$ cat config.mk
export PLATFORM = ihp-sg13g2
export DESIGN_NAME = inst_decode
export DESIGN_NICKNAME = d
export VERILOG_FILES = /design/src/rtl/inst_decode_pkg.sv /design/src/rtl/inst_decode_scoreboard.sv /design/src/rtl/inst_decode.sv
export SDC_FILE = /design/constraint.sdc
export NUM_CORES = 1
export LEC_CHECK = 0
export BUFFER_PORTS_ARGS = -buffer_cell sg13g2_buf_2
export CAP_MARGIN = 0
export CORE_AREA = 18 18 184 187
export DETAILED_ROUTE_END_ITERATION = 10
export DIE_AREA = 0 0 202 205
export GPL_TIMING_DRIVEN = 0
export HOLD_SLACK_MARGIN = 0.03
export PLACE_DENSITY_LB_ADDON = 0.12
export SLEW_MARGIN = 20
export SYNTH_ARGS = -nofsm -noshare
export SYNTH_HDL_FRONTEND = slang
export SYNTH_SLANG_ARGS = --single-unit
$ cat constraint.sdc
create_clock -name clk -period 2.57 [get_ports clk]
set_input_delay 0.257 -clock clk [delete_from_list [all_inputs] [get_ports clk]]
set_output_delay 0.257 -clock clk [all_outputs]
set_load 0.02 [all_outputs]
$ cat src/rtl/inst_decode_pkg.sv
// inst_decode_pkg -- shared encodings and the decoded-instruction record for
// the decode stage.
//   op_e        : major opcode field inst[31:30]
//   OP2_*       : op2 sub-opcodes (inst[24:22]) within the branch/SETHI group
//   decoded_t   : everything the decode stage registers for downstream
//   decode_word : pure combinational field extraction of one instruction word
package inst_decode_pkg;

  typedef enum logic [1:0] {
    OP_BR_SETHI = 2'b00,
    OP_CALL     = 2'b01,
    OP_ARITH    = 2'b10,
    OP_MEM      = 2'b11
  } op_e;

  localparam logic [2:0] OP2_SETHI     = 3'b100;
  localparam logic [2:0] OP2_UNIMP     = 3'b000;
  localparam logic [4:0] CALL_LINK_REG = 5'd15;

  // Register fields are kept at the architectural 5-bit format width here; the
  // top resizes them to REG_BITS_SIZE on the way out.
  typedef struct packed {
    op_e         op;
    logic [5:0]  op3;
    logic        i;
    logic [4:0]  rs1;
    logic [4:0]  rs2;
    logic [4:0]  rd;
    logic [31:0] imm;
    logic [31:0] pc;
    logic        wr_rd;
    logic        illegal;
  } decoded_t;

  function automatic decoded_t decode_word(input logic [31:0] w,
                                           input logic [31:0] pc);
    decoded_t d;
    d       = '0;
    d.op    = op_e'(w[31:30]);
    d.op3   = w[24:19];
    d.i     = w[13];
    d.rd    = w[29:25];
    d.pc    = pc;
    case (d.op)
      OP_BR_SETHI: begin
        d.imm     = {w[21:0], 10'b0};
        d.wr_rd   = (w[24:22] == OP2_SETHI);
        d.illegal = (w[24:22] == OP2_UNIMP);
      end
      OP_CALL: begin
        d.imm   = {w[29:0], 2'b00};
        d.rd    = CALL_LINK_REG;
        d.wr_rd = 1'b1;
      end
      default: begin
        d.rs1   = w[18:14];
        d.rs2   = w[13] ? 5'd0 : w[4:0];
        d.imm   = {{19{w[12]}}, w[12:0]};
        // Arithmetic always writes; memory ops write only for loads (op3[2]=0).
        d.wr_rd = (d.op == OP_ARITH) || !w[21];
      end
    endcase
    // %g0 is hardwired: a write to it is no write at all.
    if (d.rd == 5'd0) d.wr_rd = 1'b0;
    return d;
  endfunction

endpackage

$ cat src/rtl/inst_decode_scoreboard.sv
// reg_scoreboard -- busy-register tracker for read-after-write hazards.
//   clk, reset     : clock, synchronous active-high reset (clears all busy)
//   flush          : clears all busy bits, higher priority than set/clear
//   set_en/set_rd  : mark a destination busy (issued instruction)
//   clr_en/clr_rd  : mark a register free (writeback retire)
//   rs1, rs2       : sources of the incoming instruction
//   rs2_en         : rs2 is a real register source (i == 0)
//   hazard         : incoming instruction reads a busy register
module reg_scoreboard
  import inst_decode_pkg::*;
#(
  parameter int REG_BITS_SIZE = 5
) (
  input  logic                     clk,
  input  logic                     reset,
  input  logic                     flush,
  input  logic                     set_en,
  input  logic [REG_BITS_SIZE-1:0] set_rd,
  input  logic                     clr_en,
  input  logic [REG_BITS_SIZE-1:0] clr_rd,
  input  logic [REG_BITS_SIZE-1:0] rs1,
  input  logic [REG_BITS_SIZE-1:0] rs2,
  input  logic                     rs2_en,
  output logic                     hazard
);
  localparam int NREG = 2 ** REG_BITS_SIZE;

  logic [NREG-1:0] busy, busy_nxt;

  // Clear is applied before set so a same-cycle retire and reissue of one
  // register leaves it busy.
  always_comb begin
    busy_nxt = busy;
    if (clr_en) busy_nxt[clr_rd] = 1'b0;
    if (set_en) busy_nxt[set_rd] = 1'b1;
    busy_nxt[0] = 1'b0;
  end

  always_ff @(posedge clk) begin
    if (reset || flush) busy <= '0;
    else                busy <= busy_nxt;
  end

  assign hazard = busy[rs1] || (rs2_en && busy[rs2]);

endmodule

$ cat src/rtl/inst_decode.sv
// inst_decode -- single registered decode stage with valid/ready handshakes.
//   clk, reset           : clock, synchronous active-high reset
//   in_valid/in_ready    : fetched instruction handshake (in_inst, in_pc)
//   out_valid/out_ready  : decoded instruction handshake
//   out_rs1/rs2/rd       : register read addresses and destination
//   out_op/op3/i/imm/pc  : decoded fields, immediate, instruction address
//   out_wr_rd            : instruction writes out_rd
//   out_illegal          : UNIMP encoding seen (still passed downstream)
//   wb_valid/wb_rd       : writeback retire, frees a busy register
//   flush                : kill the held instruction and all busy state
// Build option: DECODE_SCOREBOARD_EN enables the reg_scoreboard hazard
// interlock; without it hazard is 0 and the writeback port is ignored.
module inst_decode
  import inst_decode_pkg::*;
#(
  parameter int REG_BITS_SIZE = 5,
  parameter int INST_SIZE     = 32
) (
  input  logic                     clk,
  input  logic                     reset,
  input  logic                     in_valid,
  output logic                     in_ready,
  input  logic [INST_SIZE-1:0]     in_inst,
  input  logic [31:0]              in_pc,
  output logic                     out_valid,
  input  logic                     out_ready,
  output logic [REG_BITS_SIZE-1:0] out_rs1,
  output logic [REG_BITS_SIZE-1:0] out_rs2,
  output logic [REG_BITS_SIZE-1:0] out_rd,
  output logic [1:0]               out_op,
  output logic [5:0]               out_op3,
  output logic                     out_i,
  output logic [31:0]              out_imm,
  output logic [31:0]              out_pc,
  output logic                     out_wr_rd,
  output logic                     out_illegal,
  input  logic                     wb_valid,
  input  logic [REG_BITS_SIZE-1:0] wb_rd,
  input  logic                     flush
);

  decoded_t dec, q;
  logic     hazard, accept;

  assign dec = decode_word(32'(in_inst), in_pc);

`ifdef DECODE_SCOREBOARD_EN
  reg_scoreboard #(.REG_BITS_SIZE(REG_BITS_SIZE)) u_sb (
    .clk    (clk),
    .reset  (reset),
    .flush  (flush),
    .set_en (accept && dec.wr_rd),
    .set_rd (REG_BITS_SIZE'(dec.rd)),
    .clr_en (wb_valid),
    .clr_rd (wb_rd),
    .rs1    (REG_BITS_SIZE'(dec.rs1)),
    .rs2    (REG_BITS_SIZE'(dec.rs2)),
    .rs2_en (!dec.i),
    .hazard (hazard)
  );
`else
  logic unused_wb;
  assign unused_wb = ^{wb_valid, wb_rd};
  assign hazard    = 1'b0;
`endif

  assign in_ready = (!out_valid || out_ready) && !hazard && !flush && !reset;
  assign accept   = in_valid && in_ready;

  // Data registers load only on accept, so they are frozen while stalled.
  always_ff @(posedge clk) begin
    if (reset) begin
      out_valid <= 1'b0;
      q         <= '0;
    end else if (flush) begin
      out_valid <= 1'b0;
    end else if (accept) begin
      out_valid <= 1'b1;
      q         <= dec;
    end else if (out_ready) begin
      out_valid <= 1'b0;
    end
  end

  assign out_op      = q.op;
  assign out_op3     = q.op3;
  assign out_i       = q.i;
  assign out_rs1     = REG_BITS_SIZE'(q.rs1);
  assign out_rs2     = REG_BITS_SIZE'(q.rs2);
  assign out_rd      = REG_BITS_SIZE'(q.rd);
  assign out_imm     = q.imm;
  assign out_pc      = q.pc;
  assign out_wr_rd   = q.wr_rd;
  assign out_illegal = q.illegal;

endmodule

==> results of run 1 <==
-- cells in the mapped netlist, drive strengths merged, types with 3 or more instances --
| cell | instances |
|---|---|
| a21oi | 61 |
| a221oi | 8 |
| buf | 42 |
| dfrbpq | 91 |
| mux2 | 19 |
| nand2 | 99 |
| nand2b | 3 |
| nand3 | 14 |
| nand3b | 22 |
| nor2 | 21 |
| nor2b | 5 |
| nor3 | 18 |
| o21ai | 39 |
-- per-stage QoR --
stage | instances | cell area [um2] | setup WS (ns) | hold slack [ns]
after floorplan | 540 | 8769 | 1.620 | 0.3306
after global placement | 698 | 10200 | 1.374 | 0.2854
after detailed placement | 737 | 10490 | 0.7908 | 0.2867
after CTS | 759 | 11260 | 0.8377 | 0.08774
after global routing | 759 | 11260 | 0.7516 | 0.1005
final | 759 | 11260 | 0.9454 | 0.1268
-- metal layers --
metal   GRT usage  wire length [um]  vias up
Metal2     0.1745             11560     1827
Metal4  0.0005429               161        0
Metal5          0                 0        -
Metal3     0.1284             10970       34
Metal1          -                 -     2153
-- worst max-delay path, stage by stage, from the launching register on --
cell	delay (ns)
dfrbpq_1	0.19
nor2b_2	0.15
nand3b_1	0.10
buf_2	0.11
buf_16	0.09
buf_1	0.30
buf_8	0.17
buf_1	0.19
a221oi_1	0.11
nor3_2	0.09
-- path summary, 6_finish.rpt --
path / start / endpoint / depth (start not counted)
max reg2reg: out_valid$_SDFFE_PP0P_ / out_imm[9]$_SDFFE_PP0P_ / 9
min: in_pc[18] / out_pc[18]$_SDFFE_PP0P_ / 3
max: out_valid$_SDFFE_PP0P_ / out_imm[9]$_SDFFE_PP0P_ / 9
min reg2reg: out_imm[13]$_SDFFE_PP0P_ / out_imm[13]$_SDFFE_PP0P_ / 2
-- state kept, by name, indices dropped and copies added, names as in the netlist --
name and cells:
out_i 1, out_illegal 1, out_imm 32, out_op 2, out_op3 6, out_pc 32
out_rd 5, out_rs1 5, out_rs2 5, out_valid 1, out_wr_rd 1
-- logic make-up after synthesis --
logic type             Yosys count
other                            1
muxes                           19
AOI/OAI and AO/OA              108
and+or+nand+nor                187
DFF                             91
buffers and inverters           44
-- layout by cell type, fill, tap and decap left out, types with 15 or more instances in the layout --
cell / n
buf_2: 165
nand2_1: 95
dfrbpq_1: 91
tiehi: 91
a21oi_1: 61
buf_1: 52
o21ai_1: 39
nand3b_1: 22
nor2_1: 20
mux2_1: 19
buf_16: 17
buf_8: 15
-- power breakdown --
part | internal (W) | total, W | switching [W]
combinational | 0.000136 | 0.000319 | 0.000183
clock | 0.000937 | 0.00139 | 0.000447
sequential | 0.00199 | 0.00200 | 0.0000179
-- area by class of cell --
| class | count | area, um2 |
|---|---|---|
| timing repair buffer | 197 | 1716 |
| sequential | 91 | 4458 |
| fill | 1777 | 16280 |
| inverter | 2 | 10.89 |
| clock buffer | 17 | 749.3 |
| clock inverter | 5 | 27.22 |
| buffer | 42 | 635.0 |
| tie | 91 | 660.4 |
| multi-input combinational | 314 | 3005 |
==> impl_metrics.toml, run 1 <==
[run_status]
outcome = "finished, violations left"
violations = "fanout limit"

[placed_design]
gp_congestion = 0.5602
dp_hpwl_mm = 18.87
port_buffers = 158

[power_and_ir_drop]
peakVddDrop_v = 0.006100
cellPowerDensity_nw_per_um2 = 329.3
p_leak_nw = 1070
p_total_w = 0.003709

[logic_synthesis]
ys_seq_elements = 91
synth_compound_area_frac = 0.1261
synth.top_cell.area_share = 0.5493
ys_seq_area_frac = 0.5493
yosys.area_share.simple = 0.2017
synth_area_leader_cell = "dfrbpq_1"
yosys-mux-area-fraction = 0.04248
netlist_area_um2 = 8116
synth_top_flop_cell = "dfrbpq_1"
synth.yosys.warnings = 1
synth_comb_area_leader = "simple AND/OR/NAND/NOR gates"
synth_xor_area_frac = 0
synth.distinct_cells = 28
avgSynthCellArea_um2 = 18.04
synth.area.top_cells = "dfrbpq_1, nand2_1, a21oi_1, o21ai_1, mux2_1"
syn_inst = 450

[worst_setup_path]
required_ns = 2.74
r2r_slack_ns = 0.95
cp-start-kind = "register"
crit_fanout = 8
cp.arrival_ns = 1.79
critPathKind = "reg -> reg"
cp-end-kind = "register"

[clock_tree]
clk_pin_slew_ns = 0.03
ctsResizeCount = 0
htreeDepth = 4
clk_latency_ns = 0.30
cts_setup_buffers = 0
cts_buffers = 17
cts_max_path_buffers = 2
cts_tree = "done"
hold_buffers = 0
clock_sinks = 91
cts_root_buf = "buf_8"

[worst_hold_path]
hold_class = "in -> reg"

[global_routing]
grt_max_degree = 17
grt_overflow_total = 0
grt_pass1_wl_mm = 33.33
track_usage = 0.07456
antenna_found_initial = 0
grt_pass1_vias = 4421

[floorplanning]
num_rows = 44
core_area_um2 = 27540
start_util = 0.2947
ios = 167
die_area_um2 = 41410
die_w_um = 202
die_height_um = 205
tap_cells = 0

[sta]
fin_skew_ns = 0.002421
drv_fanout = 1
drv_slew = 0
finalCritPeriodShare = 0.6321
max_freq_mhz = 615.5
setup_viol = 0
rsz0062_at_grt = "false"
slew_headroom = 0.8518
fin_crit_ns = 1.625
tightestPinTransition_ns = 0.3716
fin_tns_setup_ns = 0
hold_violations = 0

[drt]
ant_nets = 0
drtIter0Drc = 165
firstDrtPassIters = 4
routedWlPerCell_um = 29.89
drc = 0
vias_per_cell = 5.289
drt_wl_total_mm = 22.69
vias = 4014

[run]
drv_cap = 0

[layout]
layout-drive-gt1-share = 0.2846
postLayoutCoreUtil = 0.4089
num-nets-final = 831
antenna_cells = 0
syn_to_final_growth_pct = 38.77
(Power assumes the default switching activity.)
==> inputs of run 2 (changes only) <==
--- a/config.mk
+++ b/config.mk
@@ -5,11 +5,12 @@
 export SDC_FILE = /design/constraint.sdc
 export NUM_CORES = 1
 export LEC_CHECK = 0
+export ABC_AREA = 1
 export BUFFER_PORTS_ARGS = -buffer_cell sg13g2_buf_2
 export CAP_MARGIN = 0
-export CORE_AREA = 18 18 184 187
+export CORE_AREA = 18 18 177 180
 export DETAILED_ROUTE_END_ITERATION = 10
-export DIE_AREA = 0 0 202 205
+export DIE_AREA = 0 0 195 198
 export GPL_TIMING_DRIVEN = 0
 export HOLD_SLACK_MARGIN = 0.03
 export PLACE_DENSITY_LB_ADDON = 0.12
==> constraint.sdc (replaced) <==
create_clock -name clk -period 1.6 [get_ports clk]
set_input_delay 0.16 -clock clk [delete_from_list [all_inputs] [get_ports clk]]
set_output_delay 0.16 -clock clk [all_outputs]
set_load 0.02 [all_outputs]
==> impl_metrics.toml, run 2 <==
[worst_setup_path]
cp.arrival_ns = 1.66
critPathKind = "in -> reg"
cp_num_buf_inv = 7
slowest_stage = "dlygate4sd3_1"
r2r_slack_ns = 0.20
r2r_cells = 9
cp_common_cell = "buf_1"
cp-start-kind = "input pin"
r2r-end = "out_rd[4]$_SDFFE_PP0P_"
r2r-start = "out_valid$_SDFFE_PP0P_"
crit_chain = "dlygate4sd3_1 > buf_4 > nor2_2 > nand3_1 > buf_1 > buf_4 > buf_2 > buf_1 > buf_1 > a21oi_1 > nor3_1"
crit_fanout = 8
required_ns = 1.78
cp_top_family = "buffers and inverters"
cpPeakStageDelay_ns = 0.36
cp-end-kind = "register"

[logic_synthesis]
synth.area.top_cells = "dfrbpq_1, a21oi_1, o21ai_1, a221oi_1, inv_1"
synth.top_cell.area_share = 0.6006
synth.distinct_cells = 19
avgSynthCellArea_um2 = 17.06
yosysMostFrequentCell = "dfrbpq_1"
synthTopCellsByCount = "dfrbpq_1, a21oi_1, o21ai_1"
ys_seq_area_frac = 0.6006
syn_inst = 435
synth.yosys.warnings = 1
ys_seq_elements = 91
synth_top_flop_cell = "dfrbpq_1"
synth_area_leader_cell = "dfrbpq_1"
netlist_area_um2 = 7423

[sta]
max_freq_mhz = 674.7
worst_slack_ns = 0.1179
drv_slew = 0
tightestPinTransition_ns = 0.2861
hold_violations = 0
drv_fanout = 1
setup_viol = 0
fin_crit_ns = 1.482
rsz0062_at_grt = "false"
fin_skew_ns = 0.004688
slew_headroom = 0.8859
finalCritPeriodShare = 0.9263

[drt]
ant_nets = 0
drtIter0Drc = 190
routedWlPerCell_um = 29.61
firstDrtPassIters = 4
vias_per_cell = 5.263
vias = 3916
drc = 0
drt_wl_total_mm = 22.03

[clock_tree]
cts_max_path_buffers = 2
cts_buffers = 17
htreeDepth = 4
clk_latency_ns = 0.30
cts_tree = "done"
cts_setup_buffers = 0
cts_root_buf = "buf_8"
clk_pin_slew_ns = 0.03
clock_sinks = 91

[global_routing]
grt_pass1_vias = 4327
grt_pass1_wl_mm = 32.53
track_usage = 0.07758
antenna_found_initial = 0
grt_overflow_total = 0
grt_max_degree = 17

[layout]
antenna_cells = 0
multi_input_area_um2 = 2368
seq_area_um2 = 4458
layout-drive-gt1-share = 0.2688
design_area_um2 = 10610
syn_to_final_growth_pct = 42.88
final_common_cell = "buf_2"
num-nets-final = 816
final_cell_mix = "buf_2, dfrbpq_1, tiehi"
postLayoutCoreUtil = 0.4217
n_fill_cell = 1605

[floorplanning]
tap_cells = 0
core_area_um2 = 25150
die_w_um = 195
start_util = 0.2952
die_height_um = 198
die_area_um2 = 38610
ios = 167
num_rows = 42

[placed_design]
dpl_cell_area_um2 = 9780
port_buffers = 159
place_ws_ns = -0.1848
dp_hpwl_mm = 18.22
gp_congestion = 0.5769

[power_and_ir_drop]
p_total_w = 0.005938
peakVddDrop_v = 0.007895
p_leak_nw = 962.7
cellPowerDensity_nw_per_um2 = 559.9

[run_status]
outcome = "finished, violations left"
violations = "fanout limit"

[run]
drv_cap = 0

[worst_hold_path]
hold_start = "in_pc[29]"
hold-path-cell-count = 3
whs_endpoint = "out_pc[29]$_SDFFE_PP0P_"
hold_class = "in -> reg"
-- run 2: changes by cell type in the layout (fill, tap and decap cells not counted), sizes merged, moves of 3 or more --
cell	before	now
nand2	99	22
a21oi	61	86
nor3	18	5
buf	256	248
a221oi	8	20
inv	7	57
mux2	19	0
o21ai	39	69
a22oi	0	12
nand3b	22	0
nand2b	3	7
nand3	14	4
nor2	21	24
-- run 2: kinds of logic (layout without fill, tap and decap cells) --
kind of cell    after synthesis  in the layout  share of synthesized area
other cells                   1             91                  0.0009778
flops                        91             91                     0.6006
buf+inv                      88            307                    0.07945
simple gates                 68             68                    0.07285
compound gates              187            187                     0.2461
-- run 2: routing by layer --
metal | wire [um] | vias to the layer above | GRT usage
Metal3 | 10500 | 57 | 0.1292
Metal5 | 0 | - | 0
Metal1 | - | 2099 | -
Metal2 | 11070 | 1760 | 0.1867
Metal4 | 456 | 0 | 0.001275
-- run 2: cell type report --
class | count | area share
buffer | 36 | 0.02874
clock buffer | 17 | 0.07066
clock inverter | 5 | 0.002566
inverter | 52 | 0.02686
multi-input combinational | 255 | 0.2233
sequential | 91 | 0.4204
tie | 91 | 0.06228
timing repair buffer | 197 | 0.1653
-- run 2: tightest hold or removal path, cell delays in order --
cell     delay (ns)
buf_2          0.06
o21ai_1        0.08
a21oi_1        0.03
-- run 2: power by group --
group          total (W)  switching (W)  internal (W)
sequential       0.00324      0.0000323       0.00320
clock            0.00223       0.000720       0.00151
combinational   0.000477       0.000298      0.000179
total            0.00594        0.00105       0.00489
-- run 2: worst max path at each step --
stage | from | endpoint | cells past startpoint
floorplan | out_valid$_SDFFE_PP0P_ | out_rs2[0]$_SDFFE_PP0P_ | 7
global placement | out_ready | out_rs2[0]$_SDFFE_PP0P_ | 9
detailed placement | out_ready | out_pc[22]$_SDFFE_PP0P_ | 12
CTS | reset | out_pc[22]$_SDFFE_PP0P_ | 12
global route | reset | out_imm[1]$_SDFFE_PP0P_ | 11
finish | reset | out_rd[4]$_SDFFE_PP0P_ | 11
-- run 2: what timing repair did --
item / CTS / global route
endpoints found under the setup margin: 24 / 32
gates resized for setup: 2 / 5
cloned: 0 / 0
hold buffers: 2 / 0
endpoints found under the hold margin: 2 / 0
-- run 2: per-stage QoR --
stage                     hold WS [ns]  TNS [ns]  instances
final                          0.06195         0        744
after floorplan                 0.2699         0        525
after global routing           0.03739         0        744
after global placement          0.2744         0        684
after CTS                      0.03819         0        744
after detailed placement        0.2792    -4.134        720
==> inputs of run 3 (changes only) <==
--- a/config.mk
+++ b/config.mk
@@ -13,7 +13,7 @@
 export DIE_AREA = 0 0 195 198
 export GPL_TIMING_DRIVEN = 0
 export HOLD_SLACK_MARGIN = 0.03
-export PLACE_DENSITY_LB_ADDON = 0.12
+export PLACE_DENSITY = 0.59
 export SLEW_MARGIN = 20
 export SYNTH_ARGS = -nofsm -noshare
 export SYNTH_HDL_FRONTEND = slang
==> impl_metrics.toml, run 3 (synthesis results as in run 2) <==
[run_status]
outcome = "finished, violations left"
violations = "fanout limit"

[drt]
vias = 4010
firstDrtPassIters = 4
drt_wl_total_mm = 21.85
drtIter0Drc = 238
drc = 0
metal4_length_um = 666
wl_metal3_mm = 10.23
wl_metal2_mm = 10.94
vias_per_cell = 5.397
ant_nets = 0
routedWlPerCell_um = 29.41

[clock_tree]
clock_sinks = 91
cts_max_path_buffers = 2
cts_root_buf = "buf_8"
htreeDepth = 4
cts_tree = "done"
cts_buffers = 17
clk_latency_ns = 0.30
clk_pin_slew_ns = 0.03
cts_setup_buffers = 0

[global_routing]
antenna_found_initial = 0
track_usage = 0.07599
grt_max_degree = 17
grt_pass1_wl_mm = 31.98
grt_overflow_total = 0
grt_pass1_vias = 4236

[floorplanning]
ios = 167
num_rows = 42
die_area_um2 = 38610
start_util = 0.2952
die_height_um = 198
core_area_um2 = 25150
tap_cells = 0
die_w_um = 195

[layout]
seq_area_um2 = 4458
n_fill_cell = 1623
final_cell_mix = "buf_2, dfrbpq_1, tiehi"
final_common_cell = "buf_2"
design_area_um2 = 10580
syn_to_final_growth_pct = 42.56
multi_input_area_um2 = 2368
antenna_cells = 0
num-nets-final = 815
layout-drive-gt1-share = 0.2678
postLayoutCoreUtil = 0.4208

[placed_design]
dp_hpwl_mm = 18.33
gp_congestion = 0.5760
dpl_cell_area_um2 = 9780
place_ws_ns = -0.2264
port_buffers = 159

[sta]
drv_fanout = 1
setup_viol = 0
finalCritPeriodShare = 0.9074
fin_skew_ns = 0.001910
rsz0062_at_grt = "false"
fin_crit_ns = 1.452
timing.hold.ws_ns = 0.05877
drv_slew = 0
tightestPinTransition_ns = 0.2522
slew_headroom = 0.8994
max_freq_mhz = 688.7
worst_slack_ns = 0.1481
hold_violations = 0

[worst_setup_path]
cp_common_cell = "buf_2"
crit_chain = "nand2_1 > nand3_1 > buf_1 > buf_4 > buf_2 > buf_4 > buf_2 > buf_2 > buf_2 > a21oi_1"
cp-start-kind = "register"
slowest_stage = "dfrbpq_1"
required_ns = 1.77
cp-end-kind = "register"
critPathKind = "reg -> reg"
cp.arrival_ns = 1.63
crit_fanout = 8
cpPeakStageDelay_ns = 0.18

[power_and_ir_drop]
pwr-share-clk = 0.374
cellPowerDensity_nw_per_um2 = 560.0
comb_power_share = 0.080
p_leak_nw = 956.6
peakVddDrop_v = 0.006764
power.switching_w = 0.001040
swShare = 0.1755
pwr-share-seq = 0.546
power.internal_w = 0.004885

[run]
drv_cap = 0

[worst_hold_path]
hold_class = "in -> reg"
## run 3: cell types whose count changed in the layout (fill, tap and decap cells not counted)
cell,before,now
buf_4,4,3
dlygate4sd3_1,2,1
buf_1,51,52
## run 3: final timing paths
check                          start  depth (start not counted)                      end  slack, ns
max           out_valid$_SDFFE_PP0P_                         10  out_pc[25]$_SDFFE_PP0P_       0.15
min                            flush                          4   out_valid$_SDFFE_PP0P_       0.06
max reg2reg   out_valid$_SDFFE_PP0P_                         10  out_pc[25]$_SDFFE_PP0P_       0.15
min reg2reg  out_pc[14]$_SDFFE_PP0P_                          2  out_pc[14]$_SDFFE_PP0P_       0.29
## run 3: cell type report
type / count / share of cell area
Buffer: 36 / 0.02881
Timing Repair Buffer: 196 / 0.1634
Clock buffer: 17 / 0.07082
Tie cell: 91 / 0.06241
Multi-Input combinational cell: 255 / 0.2238
Sequential cell: 91 / 0.4213
Clock inverter: 5 / 0.002572
Inverter: 52 / 0.02692
## run 3: metrics by stage
step                      std cells  total power [W]  TNS (ns)
after global placement          684         0.003705         0
after floorplan                 525         0.003491         0
after detailed placement        720         0.003735    -5.107
after global routing            743         0.006118         0
after CTS                       743         0.005973         0
final                           743         0.005926         0
## run 3: routing by layer
layer,global-route usage,share of wire,vias to the layer above
Metal3,0.1255,0.47,80
Metal1,-,-,2094
Metal5,0,0.00069,-
Metal4,0.001159,0.030,2
Metal2,0.1844,0.50,1834
## run 3: power by group through the flow
stage	Sequential [W]	Combinational (W)	Clock, W
finish	0.00324	0.000473	0.00222
global route	0.00324	0.000525	0.00235
CTS	0.00324	0.000475	0.00226
detailed placement	0.00326	0.000472	0
global placement	0.00326	0.000444	0
floorplan	0.00331	0.000179	0
## run 3: timing repair
action / CTS / global route
pin swaps: 0 / 0
setup endpoints to repair: 24 / 24
hold buffers: 1 / 0
resized for setup: 2 / 3
endpoints found under the hold margin: 1 / 0
## run 3: critical path: cells and delay by family (launching register included)
family	cells	cell delay [ns]
buffers and inverters	7	0.89
AND/OR/NAND/NOR	2	0.17
AO/OA/AOI/OAI	1	0.09
flip-flops	1	0.18
